The PDK used here is IHP SG13G2 with a modified .lib file: the timing, capacitance and power values were changed, while the .lef, .gds and wire RC files are unchanged. All results below are for the modified .lib, and differ from what the original PDK gives.

--- src/rtl/toggle_req_gen.sv ---
// Debounced button-to-toggle pulse generator with reset-release synchronizer.
// Emits one registered pulse per accepted press and counts accepted presses.
module toggle_req_gen #(
    parameter int SYNC_STAGES     = 2,
    parameter int DEBOUNCE_CYCLES = 16,
    parameter int CNT_W           = 8
) (
    input  logic       clk,
    input  logic       reset,
    input  logic       button_in,
    output logic       reset_sync_n,
    output logic       toggle,
    output logic [7:0] press_count,
    output logic [1:0] state_o
);

    typedef enum logic [1:0] {
        IDLE       = 2'd0,
        PRESS_DB   = 2'd1,
        PRESSED    = 2'd2,
        RELEASE_DB = 2'd3
    } state_t;

    localparam logic [CNT_W-1:0] CNT_LAST = CNT_W'(DEBOUNCE_CYCLES - 1);

    logic [SYNC_STAGES-1:0] rst_chain;
    logic [SYNC_STAGES-1:0] btn_chain;
    logic                   btn_s;

    state_t           state, state_next;
    logic [CNT_W-1:0] cnt, cnt_next;
    logic             toggle_next;
    logic             press_inc;

    // Reset asserts asynchronously and releases only after the chain fills with ones.
    always_ff @(posedge clk or negedge reset) begin
        if (!reset) begin
            rst_chain <= '0;
            btn_chain <= '0;
        end else begin
            rst_chain <= {rst_chain[SYNC_STAGES-2:0], 1'b1};
            btn_chain <= {btn_chain[SYNC_STAGES-2:0], button_in};
        end
    end

    assign reset_sync_n = rst_chain[SYNC_STAGES-1];
    assign btn_s        = btn_chain[SYNC_STAGES-1];

    always_ff @(posedge clk or negedge reset) begin
        if (!reset) begin
            state       <= IDLE;
            cnt         <= '0;
            toggle      <= 1'b0;
            press_count <= 8'd0;
        end else begin
            state       <= state_next;
            cnt         <= cnt_next;
            toggle      <= toggle_next;
            press_count <= press_count + 8'(press_inc);
        end
    end

    always_comb begin
        state_next  = state;
        cnt_next    = cnt;
        toggle_next = 1'b0;
        press_inc   = 1'b0;
        if (!reset_sync_n) begin
            // Held in IDLE until the synchronized reset has released.
            state_next = IDLE;
            cnt_next   = '0;
        end else begin
            case (state)
                IDLE: begin
                    if (btn_s) begin
                        state_next = PRESS_DB;
                        cnt_next   = '0;
                    end
                end
                PRESS_DB: begin
                    if (!btn_s) begin
                        state_next = IDLE;
                    end else if (cnt == CNT_LAST) begin
                        state_next  = PRESSED;
                        toggle_next = 1'b1;
                        press_inc   = 1'b1;
                    end else begin
                        cnt_next = cnt + CNT_W'(1);
                    end
                end
                PRESSED: begin
                    if (!btn_s) begin
                        state_next = RELEASE_DB;
                        cnt_next   = '0;
                    end
                end
                RELEASE_DB: begin
                    // A bounce back high returns to PRESSED without a new pulse.
                    if (btn_s) begin
                        state_next = PRESSED;
                    end else if (cnt == CNT_LAST) begin
                        state_next = IDLE;
                    end else begin
                        cnt_next = cnt + CNT_W'(1);
                    end
                end
                default: begin
                    state_next = IDLE;
                    cnt_next   = '0;
                end
            endcase
        end
    end

    assign state_o = state;

endmodule

--- config.mk ---
export PLATFORM = ihp-sg13g2
export DESIGN_NAME = toggle_req_gen
export DESIGN_NICKNAME = d
export VERILOG_FILES = /design/src/rtl/toggle_req_gen.sv
export SDC_FILE = /design/constraint.sdc
export NUM_CORES = 1
export LEC_CHECK = 0
export BUFFER_PORTS_ARGS = -buffer_cell sg13g2_buf_4
export CAP_MARGIN = 40
export CORE_UTILIZATION = 30
export DETAILED_ROUTE_END_ITERATION = 6
export LIB_FILES = /design/modified/sg13g2_stdcell_typ_1p20V_25C.lib
export SLEW_MARGIN = 25
export SYNTH_ARGS = -nofsm -noshare
export SYNTH_HDL_FRONTEND = slang
export SYNTH_SLANG_ARGS = --single-unit
--- constraint.sdc ---
create_clock -name clk -period 2.8 [get_ports clk]
set_clock_uncertainty 0.1 [all_clocks]
set_input_delay 0.56 -clock clk [delete_from_list [all_inputs] [get_ports clk]]
set_output_delay 0.56 -clock clk [all_outputs]
set_load 0.02 [all_outputs]
--- ihp-sg13g2_excerpts/config.mk ---
# Some lines of ihp-sg13g2/config.mk
# A value set with ?= is a default, which the design's own settings replace.
export DONT_USE_CELLS += \
sg13g2_lgcp_1 \
sg13g2_sighold \
sg13g2_slgcp_1 \
sg13g2_dfrbp_2
export IO_PLACER_V ?= Metal2
export IO_PLACER_H ?= Metal3
export CORE_MARGIN ?= 17.5
export PLACE_DENSITY ?= 0.65
export MIN_ROUTING_LAYER    ?= Metal2
export MAX_ROUTING_LAYER    ?= Metal5
--- ihp-sg13g2_excerpts/tech.lef ---
# Some lines of ihp-sg13g2/lef/sg13g2_tech.lef
LAYER Metal1
  TYPE ROUTING ;
  DIRECTION HORIZONTAL ;
  PITCH 0.42 ;
  WIDTH 0.16 ;
END Metal1
LAYER Metal2
  TYPE ROUTING ;
  DIRECTION VERTICAL ;
  PITCH 0.48 ;
  WIDTH 0.20 ;
END Metal2
LAYER Metal3
  TYPE ROUTING ;
  DIRECTION HORIZONTAL ;
  PITCH 0.42 ;
  WIDTH 0.20 ;
END Metal3
LAYER Metal4
  TYPE ROUTING ;
  DIRECTION VERTICAL ;
  PITCH 0.48 ;
  WIDTH 0.20 ;
END Metal4
LAYER Metal5
  TYPE ROUTING ;
  DIRECTION HORIZONTAL ;
  PITCH 0.42 ;
  WIDTH 0.20 ;
END Metal5
# Some lines of ihp-sg13g2/lef/sg13g2_stdcell.lef
SITE CoreSite
  CLASS CORE ;
  SIZE 0.48 BY 3.78 ;
END CoreSite
--- ihp-sg13g2_excerpts/setRC.tcl ---
# Some lines of ihp-sg13g2/setRC.tcl
# kohm/um and pF/um, for estimates until the routed wires are extracted.
set_layer_rc -layer Metal2 -resistance 2.53519E-03 -capacitance 1.69121E-04
set_layer_rc -layer Metal3 -resistance 1.54329E-03 -capacitance 1.82832E-04
set_layer_rc -layer Metal4 -resistance 6.31424E-04 -capacitance 1.66454E-04
set_layer_rc -layer Metal5 -resistance 6.84051E-04 -capacitance 8.57431E-05
set_wire_rc -signal -resistance 2.07259E-03 -capacitance 1.73072E-04
set_wire_rc -clock -resistance 2.48603E-03 -capacitance 1.44812E-04
--- ihp-sg13g2_excerpts/modified/cells.lib ---
/* Modified .lib (not the original IHP SG13G2 values) */
/* Excerpt of the modified library that the flow read. It holds, for a selection of cell families,
   the type with the most total area after synthesis of run 1. It also covers part of the worst
   setup path after layout of run 1. Some of that path's arcs have their delay table, with only the
   index points near the path's slews and loads. Where several tables fit an arc's edges, the
   slowest sets its delay; tables that set no delay on this path are left out. The other tables are
   samples, cut to their first index points. Other cells, attributes and tables are omitted. */
/* /design/modified/sg13g2_stdcell_typ_1p20V_25C.lib (modified) */
library (sg13g2_stdcell_typ_1p20V_25C) {
  delay_model : table_lookup;
  capacitive_load_unit (1,pf);
  leakage_power_unit : "1pW";
  time_unit : "1ns";
  voltage_unit : "1V";
  nom_voltage : 1.2;
  power_lut_template (POWER_7x7ds1) {
    variable_1 : input_transition_time;
    variable_2 : total_output_net_capacitance;
  }
  lu_table_template (TIMING_DELAY_7x7ds1) {
    variable_1 : input_net_transition;
    variable_2 : total_output_net_capacitance;
  }
  power_lut_template (passive_POWER_7x1ds1) {
    variable_1 : input_transition_time;
  }
  cell (sg13g2_a21oi_1) {
    area : 9.072;
    cell_leakage_power : 93.8711;
    pin (Y) {
      direction : "output";
      function : "!((A1*A2)+B1)";
      timing () {
        related_pin : "A1";
        timing_sense : negative_unate;
        timing_type : combinational;
        cell_rise (TIMING_DELAY_7x7ds1) {
          index_1 ("0.0186, 0.0966, 0.174");
          index_2 ("0.001, 0.0234, 0.039");
          values ( \
            "0.041281, 0.157259, 0.236488", \
            "0.0639301, 0.185823, 0.265425", \
            "0.0763282, 0.209838, 0.290453" \
          );
        }
      }
    }
    pin (A1) {
      direction : "input";
      capacitance : 0.00370712;
    }
    pin (A2) {
      direction : "input";
      capacitance : 0.00375087;
    }
    pin (B1) {
      direction : "input";
      capacitance : 0.0035403;
    }
  }
  cell (sg13g2_and2_1) {
    area : 9.072;
    cell_leakage_power : 191.278;
    pin (X) {
      direction : "output";
      function : "(A*B)";
    }
    pin (A) {
      direction : "input";
      capacitance : 0.0032799;
    }
    pin (B) {
      direction : "input";
      capacitance : 0.00327159;
    }
  }
  cell (sg13g2_and4_1) {
    area : 14.5152;
    pin (X) {
      direction : "output";
      function : "(A*B*C*D)";
      timing () {
        related_pin : "A";
        timing_sense : positive_unate;
        timing_type : combinational;
        cell_rise (TIMING_DELAY_7x7ds1) {
          index_1 ("0.174, 0.3294");
          index_2 ("0.001, 0.0234");
          values ( \
            "0.178531, 0.268069", \
            "0.217843, 0.309516" \
          );
        }
      }
    }
    pin (A) {
      direction : "input";
      capacitance : 0.003057;
    }
    pin (B) {
      direction : "input";
      capacitance : 0.00321957;
    }
    pin (C) {
      direction : "input";
      capacitance : 0.00321364;
    }
    pin (D) {
      direction : "input";
      capacitance : 0.0032239;
    }
  }
  cell (sg13g2_buf_1) {
    area : 7.2576;
    pin (X) {
      direction : "output";
      function : "A";
      timing () {
        related_pin : "A";
        timing_sense : positive_unate;
        timing_type : combinational;
        cell_rise (TIMING_DELAY_7x7ds1) {
          index_1 ("0.0186, 0.0966, 0.174");
          index_2 ("0.039, 0.0648");
          values ( \
            "0.138235, 0.200813", \
            "0.167801, 0.23028", \
            "0.186478, 0.249063" \
          );
        }
      }
    }
    pin (A) {
      direction : "input";
      capacitance : 0.00332718;
    }
  }
  cell (sg13g2_buf_8) {
    area : 23.5872;
    cell_leakage_power : 706.544;
    pin (X) {
      direction : "output";
      function : "A";
    }
    pin (A) {
      direction : "input";
      capacitance : 0.0125917;
    }
  }
  cell (sg13g2_dfrbpq_1) {
    area : 48.9888;
    cell_leakage_power : 857.667;
    pin (Q) {
      direction : "output";
      function : "IQ";
      timing () {
        related_pin : "CLK";
        timing_sense : non_unate;
        timing_type : rising_edge;
        cell_fall (TIMING_DELAY_7x7ds1) {
          index_1 ("0.0186, 0.0966");
          index_2 ("0.0234, 0.039");
          values ( \
            "0.190297, 0.221795", \
            "0.224636, 0.256259" \
          );
        }
      }
    }
    pin (CLK) {
      direction : "input";
      capacitance : 0.00335131;
      internal_power () {
        rise_power (passive_POWER_7x1ds1) {
          index_1 ("0.0186, 0.0966, 0.174");
          values ( \
            "0.0117096, 0.0113001, 0.0113281" \
          );
        }
      }
    }
    pin (D) {
      direction : "input";
      capacitance : 0.00171774;
    }
    pin (RESET_B) {
      direction : "input";
      capacitance : 0.00615486;
    }
    ff (IQ,IQN) {
      clear : "RESET_B'";
      clocked_on : "CLK";
      next_state : "D";
    }
  }
  cell (sg13g2_inv_1) {
    area : 5.4432;
    cell_leakage_power : 64.2633;
    pin (Y) {
      direction : "output";
      function : "!(A)";
      timing () {
        related_pin : "A";
        timing_sense : negative_unate;
        timing_type : combinational;
        cell_rise (TIMING_DELAY_7x7ds1) {
          index_1 ("0.0186, 0.0966, 0.174");
          index_2 ("0.001, 0.0234");
          values ( \
            "0.0148066, 0.0611258", \
            "0.02868, 0.0917129", \
            "0.0356107, 0.115942" \
          );
        }
      }
    }
    pin (A) {
      direction : "input";
      capacitance : 0.0028101;
    }
  }
  cell (sg13g2_mux2_1) {
    area : 18.144;
    cell_leakage_power : 270.973;
    pin (X) {
      direction : "output";
      function : "(!S*A0)+(S*A1)";
      timing () {
        related_pin : "A0";
        timing_sense : positive_unate;
        timing_type : combinational;
        cell_rise (TIMING_DELAY_7x7ds1) {
          index_1 ("0.0186, 0.0966, 0.174");
          index_2 ("0.001, 0.0234, 0.039");
          values ( \
            "0.0653205, 0.123709, 0.160411", \
            "0.0946831, 0.153347, 0.190128", \
            "0.114664, 0.174066, 0.210966" \
          );
        }
      }
    }
    pin (A0) {
      direction : "input";
      capacitance : 0.00291958;
    }
    pin (A1) {
      direction : "input";
      capacitance : 0.00302884;
    }
    pin (S) {
      direction : "input";
      capacitance : 0.00530283;
    }
  }
  cell (sg13g2_nand3_1) {
    area : 9.072;
    cell_leakage_power : 150.83;
    pin (Y) {
      direction : "output";
      function : "!(A*B*C)";
      internal_power () {
        related_pin : "C";
        rise_power (POWER_7x7ds1) {
          index_1 ("0.0186, 0.0966, 0.174");
          index_2 ("0.001, 0.0234, 0.039");
          values ( \
            "0.00158329, 0.00159132, 0.00156465", \
            "0.00144036, 0.00151949, 0.00151558", \
            "0.00148068, 0.00148152, 0.00150292" \
          );
        }
      }
    }
    pin (A) {
      direction : "input";
      capacitance : 0.00434845;
    }
    pin (B) {
      direction : "input";
      capacitance : 0.00454433;
    }
    pin (C) {
      direction : "input";
      capacitance : 0.00449855;
    }
  }
  cell (sg13g2_nand4_1) {
    area : 10.8864;
    pin (Y) {
      direction : "output";
      function : "!(A*B*C*D)";
      timing () {
        related_pin : "B";
        timing_sense : negative_unate;
        timing_type : combinational;
        cell_fall (TIMING_DELAY_7x7ds1) {
          index_1 ("0.0966, 0.174");
          index_2 ("0.001, 0.0234, 0.039");
          values ( \
            "0.0951624, 0.2756, 0.396076", \
            "0.113225, 0.305363, 0.426724" \
          );
        }
      }
    }
    pin (A) {
      direction : "input";
      capacitance : 0.00433526;
    }
    pin (B) {
      direction : "input";
      capacitance : 0.00454561;
    }
    pin (C) {
      direction : "input";
      capacitance : 0.0045739;
    }
    pin (D) {
      direction : "input";
      capacitance : 0.004529;
    }
  }
  cell (sg13g2_nor2_1) {
    area : 7.2576;
    cell_leakage_power : 67.9973;
    pin (Y) {
      direction : "output";
      function : "!(A+B)";
    }
    pin (A) {
      direction : "input";
      capacitance : 0.00334475;
    }
    pin (B) {
      direction : "input";
      capacitance : 0.00321097;
    }
  }
  cell (sg13g2_nor4_2) {
    area : 21.7728;
    pin (Y) {
      direction : "output";
      function : "!(A+B+C+D)";
      timing () {
        related_pin : "A";
        timing_sense : negative_unate;
        timing_type : combinational;
        cell_rise (TIMING_DELAY_7x7ds1) {
          index_1 ("0.0186, 0.0966");
          index_2 ("0.001, 0.0468, 0.078");
          values ( \
            "0.117876, 0.409281, 0.604724", \
            "0.14486, 0.436847, 0.632992" \
          );
        }
      }
    }
    pin (A) {
      direction : "input";
      capacitance : 0.00633477;
    }
    pin (B) {
      direction : "input";
      capacitance : 0.00628888;
    }
    pin (C) {
      direction : "input";
      capacitance : 0.00623927;
    }
    pin (D) {
      direction : "input";
      capacitance : 0.00608737;
    }
  }
  cell (sg13g2_o21ai_1) {
    area : 9.072;
    cell_leakage_power : 127.906;
    pin (Y) {
      direction : "output";
      function : "!((A1+A2)*B1)";
      timing () {
        related_pin : "A1";
        timing_sense : negative_unate;
        timing_type : combinational;
        cell_rise (TIMING_DELAY_7x7ds1) {
          index_1 ("0.0186, 0.0966, 0.174");
          index_2 ("0.001, 0.0234, 0.039");
          values ( \
            "0.0775361, 0.259407, 0.383941", \
            "0.110604, 0.296997, 0.42186", \
            "0.132105, 0.329167, 0.454487" \
          );
        }
      }
    }
    pin (A1) {
      direction : "input";
      capacitance : 0.00367499;
    }
    pin (A2) {
      direction : "input";
      capacitance : 0.00364125;
    }
    pin (B1) {
      direction : "input";
      capacitance : 0.0034985;
    }
  }
  cell (sg13g2_or4_2) {
    area : 16.3296;
    cell_leakage_power : 244.922;
    pin (X) {
      direction : "output";
      function : "(A+B+C+D)";
      timing () {
        related_pin : "A";
        timing_sense : positive_unate;
        timing_type : combinational;
        cell_rise (TIMING_DELAY_7x7ds1) {
          index_1 ("0.0186, 0.0966");
          index_2 ("0.001, 0.0468, 0.078");
          values ( \
            "0.0777149, 0.153337, 0.197693", \
            "0.123099, 0.198971, 0.24329" \
          );
        }
      }
    }
    pin (A) {
      direction : "input";
      capacitance : 0.00377484;
    }
    pin (B) {
      direction : "input";
      capacitance : 0.00366784;
    }
    pin (C) {
      direction : "input";
      capacitance : 0.00362134;
    }
    pin (D) {
      direction : "input";
      capacitance : 0.00349575;
    }
  }
  cell (sg13g2_tiehi) {
    area : 7.2576;
    cell_leakage_power : 95.8091;
    pin (L_HI) {
      direction : "output";
      function : "1";
    }
  }
  cell (sg13g2_xnor2_1) {
    area : 14.5152;
    cell_leakage_power : 278.517;
    pin (Y) {
      direction : "output";
      function : "!(A^B)";
      timing () {
        related_pin : "B";
        timing_sense : positive_unate;
        timing_type : combinational;
        when : "A";
        cell_fall (TIMING_DELAY_7x7ds1) {
          index_1 ("0.0186, 0.0966, 0.174");
          index_2 ("0.001, 0.0234");
          values ( \
            "0.0956801, 0.217043", \
            "0.138264, 0.262836", \
            "0.165915, 0.292025" \
          );
        }
      }
      internal_power () {
        related_pin : "B";
        rise_power (POWER_7x7ds1) {
          index_1 ("0.0186, 0.0966, 0.174");
          index_2 ("0.001, 0.0234");
          values ( \
            "0.00525008, 0.00522826", \
            "0.00502753, 0.00513158", \
            "0.00503121, 0.00514078" \
          );
        }
      }
    }
    pin (A) {
      direction : "input";
      capacitance : 0.00590288;
    }
    pin (B) {
      direction : "input";
      capacitance : 0.00534273;
    }
  }
}
# results with the modified .lib
* Word-level counts from Yosys, hierarchy flattened *
Cells that the tools add are included.
Widths: inputs -> output; s select.

storage, ports and cells
  output and inout port bits = 12
  bits of input ports = 3
  register bits after elaboration = 23
  logic and storage cells = 40

cells by class
  reductions and logical operators = 3
  add/subtract/negate cells = 2
  mux-type cells = 19
  eq/ne operators = 10

operators with widths
  operator             number
  $mux 8               6
  $pmux 8 s4           1
  $mux 2               7
  $ne 3x3->1 const B   4
  $add 8x1->8          1
  $add 8x1->8 const B  1
  $eq 8x4->1 const B   1
  $ne 4x4->1 const B   2
  $pmux 2 s4           1
  $reduce_and 4->1     2
  $eq 2x2->1 const B   2
  $mux 1               4
  $eq 2x1->1 const B   1
  $logic_not 2->1      1

* Logic depth before layout (Yosys ltp) *
Gate-level depths: netlist of run 1.

  depth in word-level cells = 6
  depth in mapped cells = 6
  gate-level depth less buffers = 4

* Worst setup path after synthesis of run 1 *
OpenSTA, ideal clock, no wires.

  path type = register to register
  start point = register cnt[6]
  end point = register press_count[6]
  stages on the path, launching flop included = 6
  arrival = 1.055 ns
  library setup time = 0.118 ns
  data required time = 2.582 ns
  path slack = 1.527 ns
  cell sequence = dfrbpq_1 -> nor4_2 -> and4_1 -> buf_8 -> nand4_1 -> xnor2_1

between the ends
  longest elaborated chain between the ends = 6

ends and longest elaborated chain
  element                   line  source
  start: declaration        31    logic [CNT_W-1:0] cnt, cnt_next;
  start signal: assignment  57    cnt <= cnt_next;
  $eq 8x4->1                83    end else if (cnt == CNT_LAST) begin
  $mux 1                    83
  $mux 1                    81    if (!btn_s) begin
  $mux 1                    73    case (state)
  $mux 1                    68    if (!reset_sync_n) begin
  via press_inc             33    logic press_inc;
  $add 8x1->8               59    press_count <= press_count + 8'(press_inc);
  end signal: assignment    59
  end: declaration          13    output logic [7:0] press_count,

The timed path passes the listed nets, and every way through them passes these cells.
A chain may end at the register's enable or synchronous reset.

* Final worst setup path of run 1 *
  start point = register cnt[6]
  end point = register press_count[6]

between the ends
  longest elaborated chain between the ends = 6

ends and longest elaborated chain
  element      line
  $eq 8x4->1   83
  $mux 1       83
  $mux 1       81
  $mux 1       73
  $mux 1       68
  $add 8x1->8  59

Every way passes these cells.

* The excerpt's cells in the synthesized netlist of run 1 *
cells by type
  cell              number  area (um2)
  dfrbpq_1          23      1126.7
  xnor2_1           8       116.1
  nand3_1           8       72.6
  a21oi_1           7       63.5
  o21ai_1           7       63.5
  and2_1            5       45.4
  nand4_1           4       43.5
  mux2_1            2       36.3
  nor2_1            5       36.3
  and4_1            2       29.0
  buf_8             1       23.6
  nor4_2            1       21.8
  inv_1             3       16.3
  or4_2             1       16.3
  buf_1             1       7.3
  tiehi             1       7.3
  other types (10)  21      205.0
  all cells         100     1930.5

* Slew, load and delay along the final worst setup path of run 1 *
Extracted parasitics: loads include the wires, and delays are computed at the effective capacitance, not at the whole load.

start of the path
  path type = register to register
  launch clock arrival = 0.1691 ns

arc by arc
  cell      timing arc  edges         wire delay to the input (ns)  input slew (ns)  output load (pF)  cell delay (ns)  output arrival (ns)
  dfrbpq_1  CLK -> Q    rise -> fall  0.0000                        0.0371           0.0316            0.2148           0.3840
  nor4_2    A -> Y      fall -> rise  0.0001                        0.0930           0.0290            0.3216           0.7057
  and4_1    A -> X      rise -> rise  0.0004                        0.3100           0.0092            0.2462           0.9523
  buf_1     A -> X      rise -> rise  0.0001                        0.0703           0.0468            0.1762           1.1286
  nand4_1   B -> Y      rise -> fall  0.0004                        0.1699           0.0066            0.1600           1.2891
  xnor2_1   B -> Y      fall -> fall  0.0001                        0.1179           0.0041            0.1631           1.4522

at the end point
  arrival = 1.4523 ns
  data required time = 2.7624 ns
  path slack = 1.3101 ns

# results with the modified .lib
==> results.md, run 1 <==
- GPL Wtd Cong: a little under 0.5
- Post-route worst setup slack: between 1 and 1.5 ns
- Post-synthesis register bit count: 23
- LEAKAGE: 0.3992 uW
- R2r worst-path depth: 5
- # port buffers: 14
- Sw Share: 15.43%
- Final Hold Viols: 0
- Post-Route Setup TNS: 0 ns
- Post-synth net total: 103
- Die H: 115.2 um
- Flop2flop setup slack: about 1.3 ns
- CTS max path bufs: 2
- R2R Path Start: cnt[6]$_DFFE_PN0P_
- Layout area overhead: 15.23%
- IO Pins: 15
- Setup violators final: 0
- Max-fanout violation count: 0
- Sw Pwr: 99.62 uW
- Slew Limit Headroom: 78.84%
- Routed WL: 3139 um
- CP Buf/Inv Count: 1
- Wire per inst: between 20 and 30 um
- Worst Setup SP: cnt[6]$_DFFE_PN0P_
- Synth warnings: 1
- Commonest non-fill, non-tap cell in the layout: dfrbpq_1
- Syn Area/Cell: 19.31 sq um
- Total track usage: under 10%
- Synth Flop Type: dfrbpq_1
- Final period util: 53.21%
- Slowest CP cell: nor4_2
- Number of tapcells: 0
- Cell breakdown of the critical path: nor4_2 -> and4_1 -> buf_1 -> nand4_1 -> xnor2_1
- Post-CTS resize count: 0
- Crit path depth: 5
- TritonRoute pass-1 iters: 4
- Synth cell types: 26
- Vias in the first global route: approximately 830
- Worst-Margin Slew: 0.5305 ns
- Min-Delay Path Class: reg2reg
- Die area: 13280 sq um
- Register share of total power: 73.6%
- Placed Area: 2145 sq um
- Cells after Synth: 100
- Worst skew pair latency: around 0.18 ns
- Critical path data required time: 2.76 ns
- Antenna Cells: 0
- # H-tree levels: 2
- Pwr dens: 290.2 nW/um^2
- # clock sinks: 23
- Fin area: 2224 sq um
- Post-CTS Setup Bufs: 0
- Worst ir drop on vdd: 0.001475 V
- R2R Path End: press_count[6]$_DFF_PN0_
- CP Max Fanout: 8
- Final antenna-violating net count: 0
- Clk pin slew, worst setup/hold paths: approximately 0.04 ns
- Comb power frac: 2.9%
- DPL Wire Length: 2363 um
- DR vias/cell: 6.532
- First-pass GRT wire length: 5256 um
- Vias: 810
- DRC errors left: 0
- Critical path data arrival time: about 1.5 ns
- Max Clk Rate: 671.2 MHz
- CTS Buf Count: 5
- Worst setup path endpoint: press_count[6]$_DFF_PN0_
- Clock root cell: buf_4
- TritonCTS clock tree: built
- Core area: between 6000 and 7000 sq um
- # hold bufs at CTS: 0
- Initial Util: 32.05%
- # fillers: 384
- Number of max-cap violations: 0
- DRT iter0 DRCs: 42
- Worst path top cell family by delay: simple AND/OR/NAND/NOR gates
- Pin count of the biggest net entering global routing: 9
- Antenna violations before repair: 0
- Pint: 545.6 uW
- Run status: finished, final reports clean
- Clk pwr share: 23.4%
- Worst setup EP type: flip-flop
- RSZ-0062 raised after global routing: false
- WHS Path Cells: 0
- Kind of critical path: reg2reg
- Rows: 20
- Most frequent cells in the layout: dfrbpq_1, buf_4, nand2_1
- Min Tclk post-route: 1.490 ns
- Seq/Total Area, Yosys: 58.37%
- Die Width: 115.2 um
- Layout Nets: between 100 and 150
- CP peak stage delay: 0.32 ns
- Critical Path Start Type: flip-flop
- Max Slew Vio Count: 0
- Grt ovf: 0
- Synth Cell Area: around 1900 sq um
- Pre-CTS WS: 1.319 ns
- Layout cell share with drive strength beyond 1: 16.94%
-- power groups by stage --
stage	Clock, uW	Sequential, uW	Combinational (uW)
floorplan	0	481	6.55
CTS	156	475	19.1
global placement	0	481	18.4
detailed placement	0	481	18.9
finish	151	475	19.0
global route	167	475	20.9
-- worst reg2reg max path: stages (launching register included) --
cell      delay (ns)
dfrbpq_1        0.21
nor4_2          0.32
and4_1          0.25
buf_1           0.18
nand4_1         0.16
xnor2_1         0.16
-- metrics by stage --
stage	utilization (%)	cells	hold slack, ns	total power, uW
after floorplan	-	100	0.06754	488.0
after CTS	36.93	124	0.07335	649.9
after detailed placement	35.60	118	0.06834	499.8
after global routing	36.93	124	0.07818	663.3
after global placement	35.60	118	0.06814	499.3
final	36.93	124	0.07175	645.6
-- cell families after synthesis --
group           Yosys count  share of synthesized area, %
flops                    23                         58.37
mux                       2                         1.880
buf+inv                   6                         2.914
other cells               1                        0.3759
compound gates           16                         7.799
xor+xnor                 10                         7.519
simple gates             42                         21.15
-- synth_stat cells (2+ instances only) --
library cell | instances | area [sq um]
and3_1 | 2 | 25.40
o21ai_1 | 7 | 63.50
nand2_1 | 9 | 65.32
nand4_1 | 4 | 43.55
and4_1 | 2 | 29.03
dfrbpq_1 | 23 | 1127
nand2b_1 | 2 | 18.14
xnor2_1 | 8 | 116.1
inv_1 | 3 | 16.33
and2_1 | 5 | 45.36
mux2_1 | 2 | 36.29
nor2_1 | 5 | 36.29
a21oi_1 | 7 | 63.50
nand3_1 | 8 | 72.58
xor2_1 | 2 | 29.03
-- worst min-delay path by stage --
stage / startpoint / to / slack (ns)
final: btn_chain[0]$_DFF_PN0_ / btn_chain[1]$_DFF_PN0_ / 0.07
after global routing: btn_chain[0]$_DFF_PN0_ / btn_chain[1]$_DFF_PN0_ / 0.08
after CTS: btn_chain[0]$_DFF_PN0_ / btn_chain[1]$_DFF_PN0_ / 0.07
after detailed placement: rst_chain[0]$_DFF_PN0_ / rst_chain[1]$_DFF_PN0_ / 0.07
after global placement: rst_chain[0]$_DFF_PN0_ / rst_chain[1]$_DFF_PN0_ / 0.07
after floorplan: btn_chain[0]$_DFF_PN0_ / btn_chain[1]$_DFF_PN0_ / 0.07
-- final cells by class --
cell class / instances / area [sq um] / area share (%)
Inverter: 3 / 16.33 / 0.7341
Multi-Input combinational cell: 70 / 740.3 / 33.28
Sequential cell: 23 / 1127 / 50.65
Timing Repair Buffer: 21 / 254.0 / 11.42
Clock buffer: 6 / 79.83 / 3.589
Tie cell: 1 / 7.258 / 0.3263
-- registers in the layout, indices dropped and copies added, names as in the netlist --
name         flops
cnt              8
press_count      8
btn_chain        2
rst_chain        2
state_o          2
toggle           1
-- layer usage --
| metal | part of all wire (%) | wire length, um | vias to the layer above | GRT usage [%] |
|---|---|---|---|---|
| Metal4 | 3.3 | 105 | 0 | 0.1408 |
| Metal2 | 53 | 1676 | 364 | 8.905 |
| Metal5 | 0 | 0 | - | 0 |
| Metal3 | 43 | 1357 | 31 | 5.554 |
| Metal1 | - | - | 415 | - |
(Power assumes the default switching activity.)
==> inputs of run 2 (changes only) <==
Settings changed: ABC_AREA set to 1.
Clock period 2.8 ns to 1.4 ns, I/O delays scaled along.
# results with the modified .lib
==> run 2 against run 1 <==
  * Final cell count increased by 24%
  * Design area up 2.7%
  * Non-clock buffer count is 8 higher
  * Count of clock-buffer cells in the layout is the same
  * Sequential power grew 110%
  * Combinational power increased to 6.7 times the previous value
  * Register-to-register slack lost 1.3 ns
  * Die area shrank 1.6%
  * Critical path type unchanged
==> results.md, run 2 <==
- Grt ovf: 0 (unchanged)
- Number of max-cap violations: 0 (unchanged)
- LEAKAGE: 0.3816 uW (was 0.3992 uW)
- Total track usage: 3.351% (was 3.537%)
- CTS max path bufs: 2 (unchanged)
- CTS Buf Count: 5 (unchanged)
- Kind of critical path: reg2reg (unchanged)
- TritonCTS clock tree: built (unchanged)
- # port buffers: 14 (unchanged)
- Min-Delay Path Class: reg2reg (unchanged)
- Synth Flop Type: dfrbpq_1 (unchanged)
- # fillers: 391 (was 384)
- # clock sinks: 23 (unchanged)
- Synth cell types: 17 (was 26)
- # H-tree levels: 2 (unchanged)
- Antenna violations before repair: 0 (unchanged)
- Vias in the first global route: 824 (was 832)
- CP peak stage delay: 0.18 ns (was 0.32 ns)
- Critical path data arrival time: 1.31 ns (was 1.45 ns)
- Synth top area cells: dfrbpq_1, nor2_1, inv_1 (was dfrbpq_1, xnor2_1, nand3_1)
- Max Clk Rate: 736.9 MHz (was 671.2 MHz)
- Synth Cell Area: 1885 sq um (was 1931 sq um)
- IO Pins: 15 (unchanged)
- Synth top area share: 59.77% (was 58.37%)
- Min Tclk post-route: 1.357 ns (was 1.490 ns)
- Layout cell share with drive strength beyond 1: 18.83% (was 16.94%)
- Die Width: 114.3 um (was 115.2 um)
- Max-fanout violation count: 0 (unchanged)
- Setup violators final: 0 (unchanged)
- Pwr dens: 629.6 nW/um^2 (was 290.2 nW/um^2)
- Slew Limit Headroom: 90.83% (was 78.84%)
- Layout area overhead: 21.17% (was 15.23%)
- TritonRoute pass-1 iters: 4 (unchanged)
- Worst ir drop on vdd: 0.003666 V (was 0.001475 V)
- Post-synthesis register bit count: 23 (unchanged)
- Cells after Synth: 119 (was 100)
- Synth warnings: 1 (unchanged)
- Number of tapcells: 0 (unchanged)
- Worst-Margin Slew: 0.2298 ns (was 0.5305 ns)
- Pin count of the biggest net entering global routing: 9 (unchanged)
- Count leader, synth: inv_1 (was dfrbpq_1)
- GPL Wtd Cong: 0.5232 (was 0.4856)
- Largest regs: cnt x8, press_count x8 (unchanged)
- Commonest non-fill, non-tap cell in the layout: inv_1 (was dfrbpq_1)
- Antenna Cells: 0 (unchanged)
- DRT iter0 DRCs: 48 (was 42)
- Slowest CP cell: dfrbpq_2 (was nor4_2)
- Post-synth top cells: inv_1, dfrbpq_1, nor2_1, a21oi_1, nand2_1 (was dfrbpq_1, nand2_1, nand3_1, xnor2_1)
- DR vias/cell: 5.279 (was 6.532)
- Max Slew Vio Count: 0 (unchanged)
- Critical Path Start Type: flip-flop (unchanged)
- Initial Util: 31.68% (was 32.05%)
- Critical path data required time: 1.36 ns (was 2.76 ns)
- Area leader, netlist: dfrbpq_1 (unchanged)
- Wire per inst: 18.00 um (was 25.31 um)
- RSZ-0062 raised after global routing: true (was false)
- Seq/Total Area, Yosys: 59.77% (was 58.37%)
- Layout Nets: 158 (was 128)
- CP Max Fanout: 3 (was 8)
- Final Hold Viols: 0 (unchanged)
- DRC errors left: 0 (unchanged)
- Run status: finished, final reports clean (unchanged)
- Worst hold slack: 0.07777 ns (was 0.07175 ns)
- Syn Area/Cell: 15.84 sq um (was 19.31 sq um)
- Final period util: 96.94% (was 53.21%)
- Core area: 5951 sq um (was 6024 sq um)
- Worst setup EP type: flip-flop (unchanged)
- Post-route worst setup slack: 0.04288 ns (was 1.310 ns)
- Rows: 20 (unchanged)
- Crit-path most repeated cell: nor3_2
- First-pass GRT wire length: 4737 um (was 5256 um)
- Clk pin slew, worst setup/hold paths: 0.04 ns (about the same)
- Most frequent cells in the layout: inv_1, nor2_1, dfrbpq_1 (was dfrbpq_1, buf_4, nand2_1)
- Cell breakdown of the critical path: nand2_2 -> nor3_2 -> nand4_1 -> nor3_2 -> nand3_1 -> nor3_2 -> xor2_1 (was nor4_2 -> and4_1 -> buf_1 -> nand4_1 -> xnor2_1)
- DPL Wire Length: 2242 um (was 2363 um)
- Clock root cell: buf_4 (unchanged)
- Pre-CTS WS: 0.02661 ns (was 1.319 ns)
- Die H: 114.3 um (was 115.2 um)
- Vias: 813 (was 810)
- Die area: 13060 sq um (was 13280 sq um)
- Worst skew pair latency: 0.17 ns (was 0.18 ns)
- Post-synth net total: 122 (was 103)
- Routed WL: 2772 um (was 3139 um)
- Final antenna-violating net count: 0 (unchanged)
## run 2: changes by cell type after synthesis, moves of 2 or more
cell     change
mux2_1       -2
nor3_2       +5
inv_1       +25
nand4_1      -3
nand2_1      +2
nor2_1      +17
xnor2_1      -7
o21ai_1      -5
and3_1       -2
and4_1       -2
a21oi_1      +4
and2_1       -5
## run 2: logic make-up (layout without fill, tap and decap cells)
group	Yosys count	count (layout)	synth area share (%)
buf+inv	29	64	8.470
compound gates	14	14	6.832
other cells	1	1	0.3850
flops	23	23	59.77
simple gates	50	50	23.00
xor+xnor	2	2	1.540
## run 2: worst max-delay path, delay by kind of cell, from the launching register on
| kind | cells | cell delay, ns |
|---|---|---|
| XOR/XNOR | 1 | 0.17 |
| flip-flops | 1 | 0.18 |
| AND/OR/NAND/NOR | 6 | 0.79 |
## run 2: worst paths after layout
| check | from | to | slack (ns) | cells past startpoint |
|---|---|---|---|---|
| setup / recovery | cnt[0]$_DFFE_PN0P_ | press_count[6]$_DFF_PN0_ | 0.04 | 7 |
| hold / removal | btn_chain[0]$_DFF_PN0_ | btn_chain[1]$_DFF_PN0_ | 0.08 | 0 |
| setup reg to reg | cnt[0]$_DFFE_PN0P_ | press_count[6]$_DFF_PN0_ | 0.04 | 7 |
| hold reg to reg | btn_chain[0]$_DFF_PN0_ | btn_chain[1]$_DFF_PN0_ | 0.08 | 0 |
| max in group asynchronous | reset | cnt[5]$_DFFE_PN0P_ | 0.74 | 2 |
| min in group asynchronous | reset | press_count[5]$_DFF_PN0_ | 0.18 | 1 |
## run 2: layout make-up
cell class,count,area [sq um],share of cell area [%]
Timing Repair Buffer,29,312.1,13.66
Sequential cell,23,1130,49.48
Inverter,29,159.7,6.990
Tie cell,1,7.258,0.3177
Clock buffer,6,79.83,3.495
Multi-Input combinational cell,66,595.1,26.05
## run 2: where the power goes
| group | total, uW | internal (uW) | switching [uW] |
|---|---|---|---|
| registers | 1020 | 998 | 16.9 |
| logic | 127 | 39.4 | 88.0 |
| clock network | 296 | 136 | 159 |
| total | 1440 | 1170 | 264 |
## run 2: repair_timing
item                                    4_1_cts  5_1_grt
resized for setup                             0        3
setup buffers                                 0        2
hold buffers                                  0        0
endpoints found under the setup margin        0        5
## run 2: through the flow
| step | TNS [ns] | cells | power, uW | instance area, sq um | utilization [%] |
|---|---|---|---|---|---|
| after floorplan | 0 | 119 | 1091 | 1885 | - |
| after global placement | 0 | 146 | 1140 | 2183 | 36.68 |
| after detailed placement | 0 | 146 | 1145 | 2183 | 36.68 |
| after CTS | 0 | 152 | 1439 | 2263 | 38.02 |
| after global routing | -0.3100 | 154 | 1497 | 2284 | 38.38 |
| final | 0 | 154 | 1438 | 2284 | 38.38 |
## run 2: layer usage
layer	track usage [%]	wire, um
Metal3	5.244	1163
Metal2	8.552	1547
Metal4	0	60
Metal5	0	0
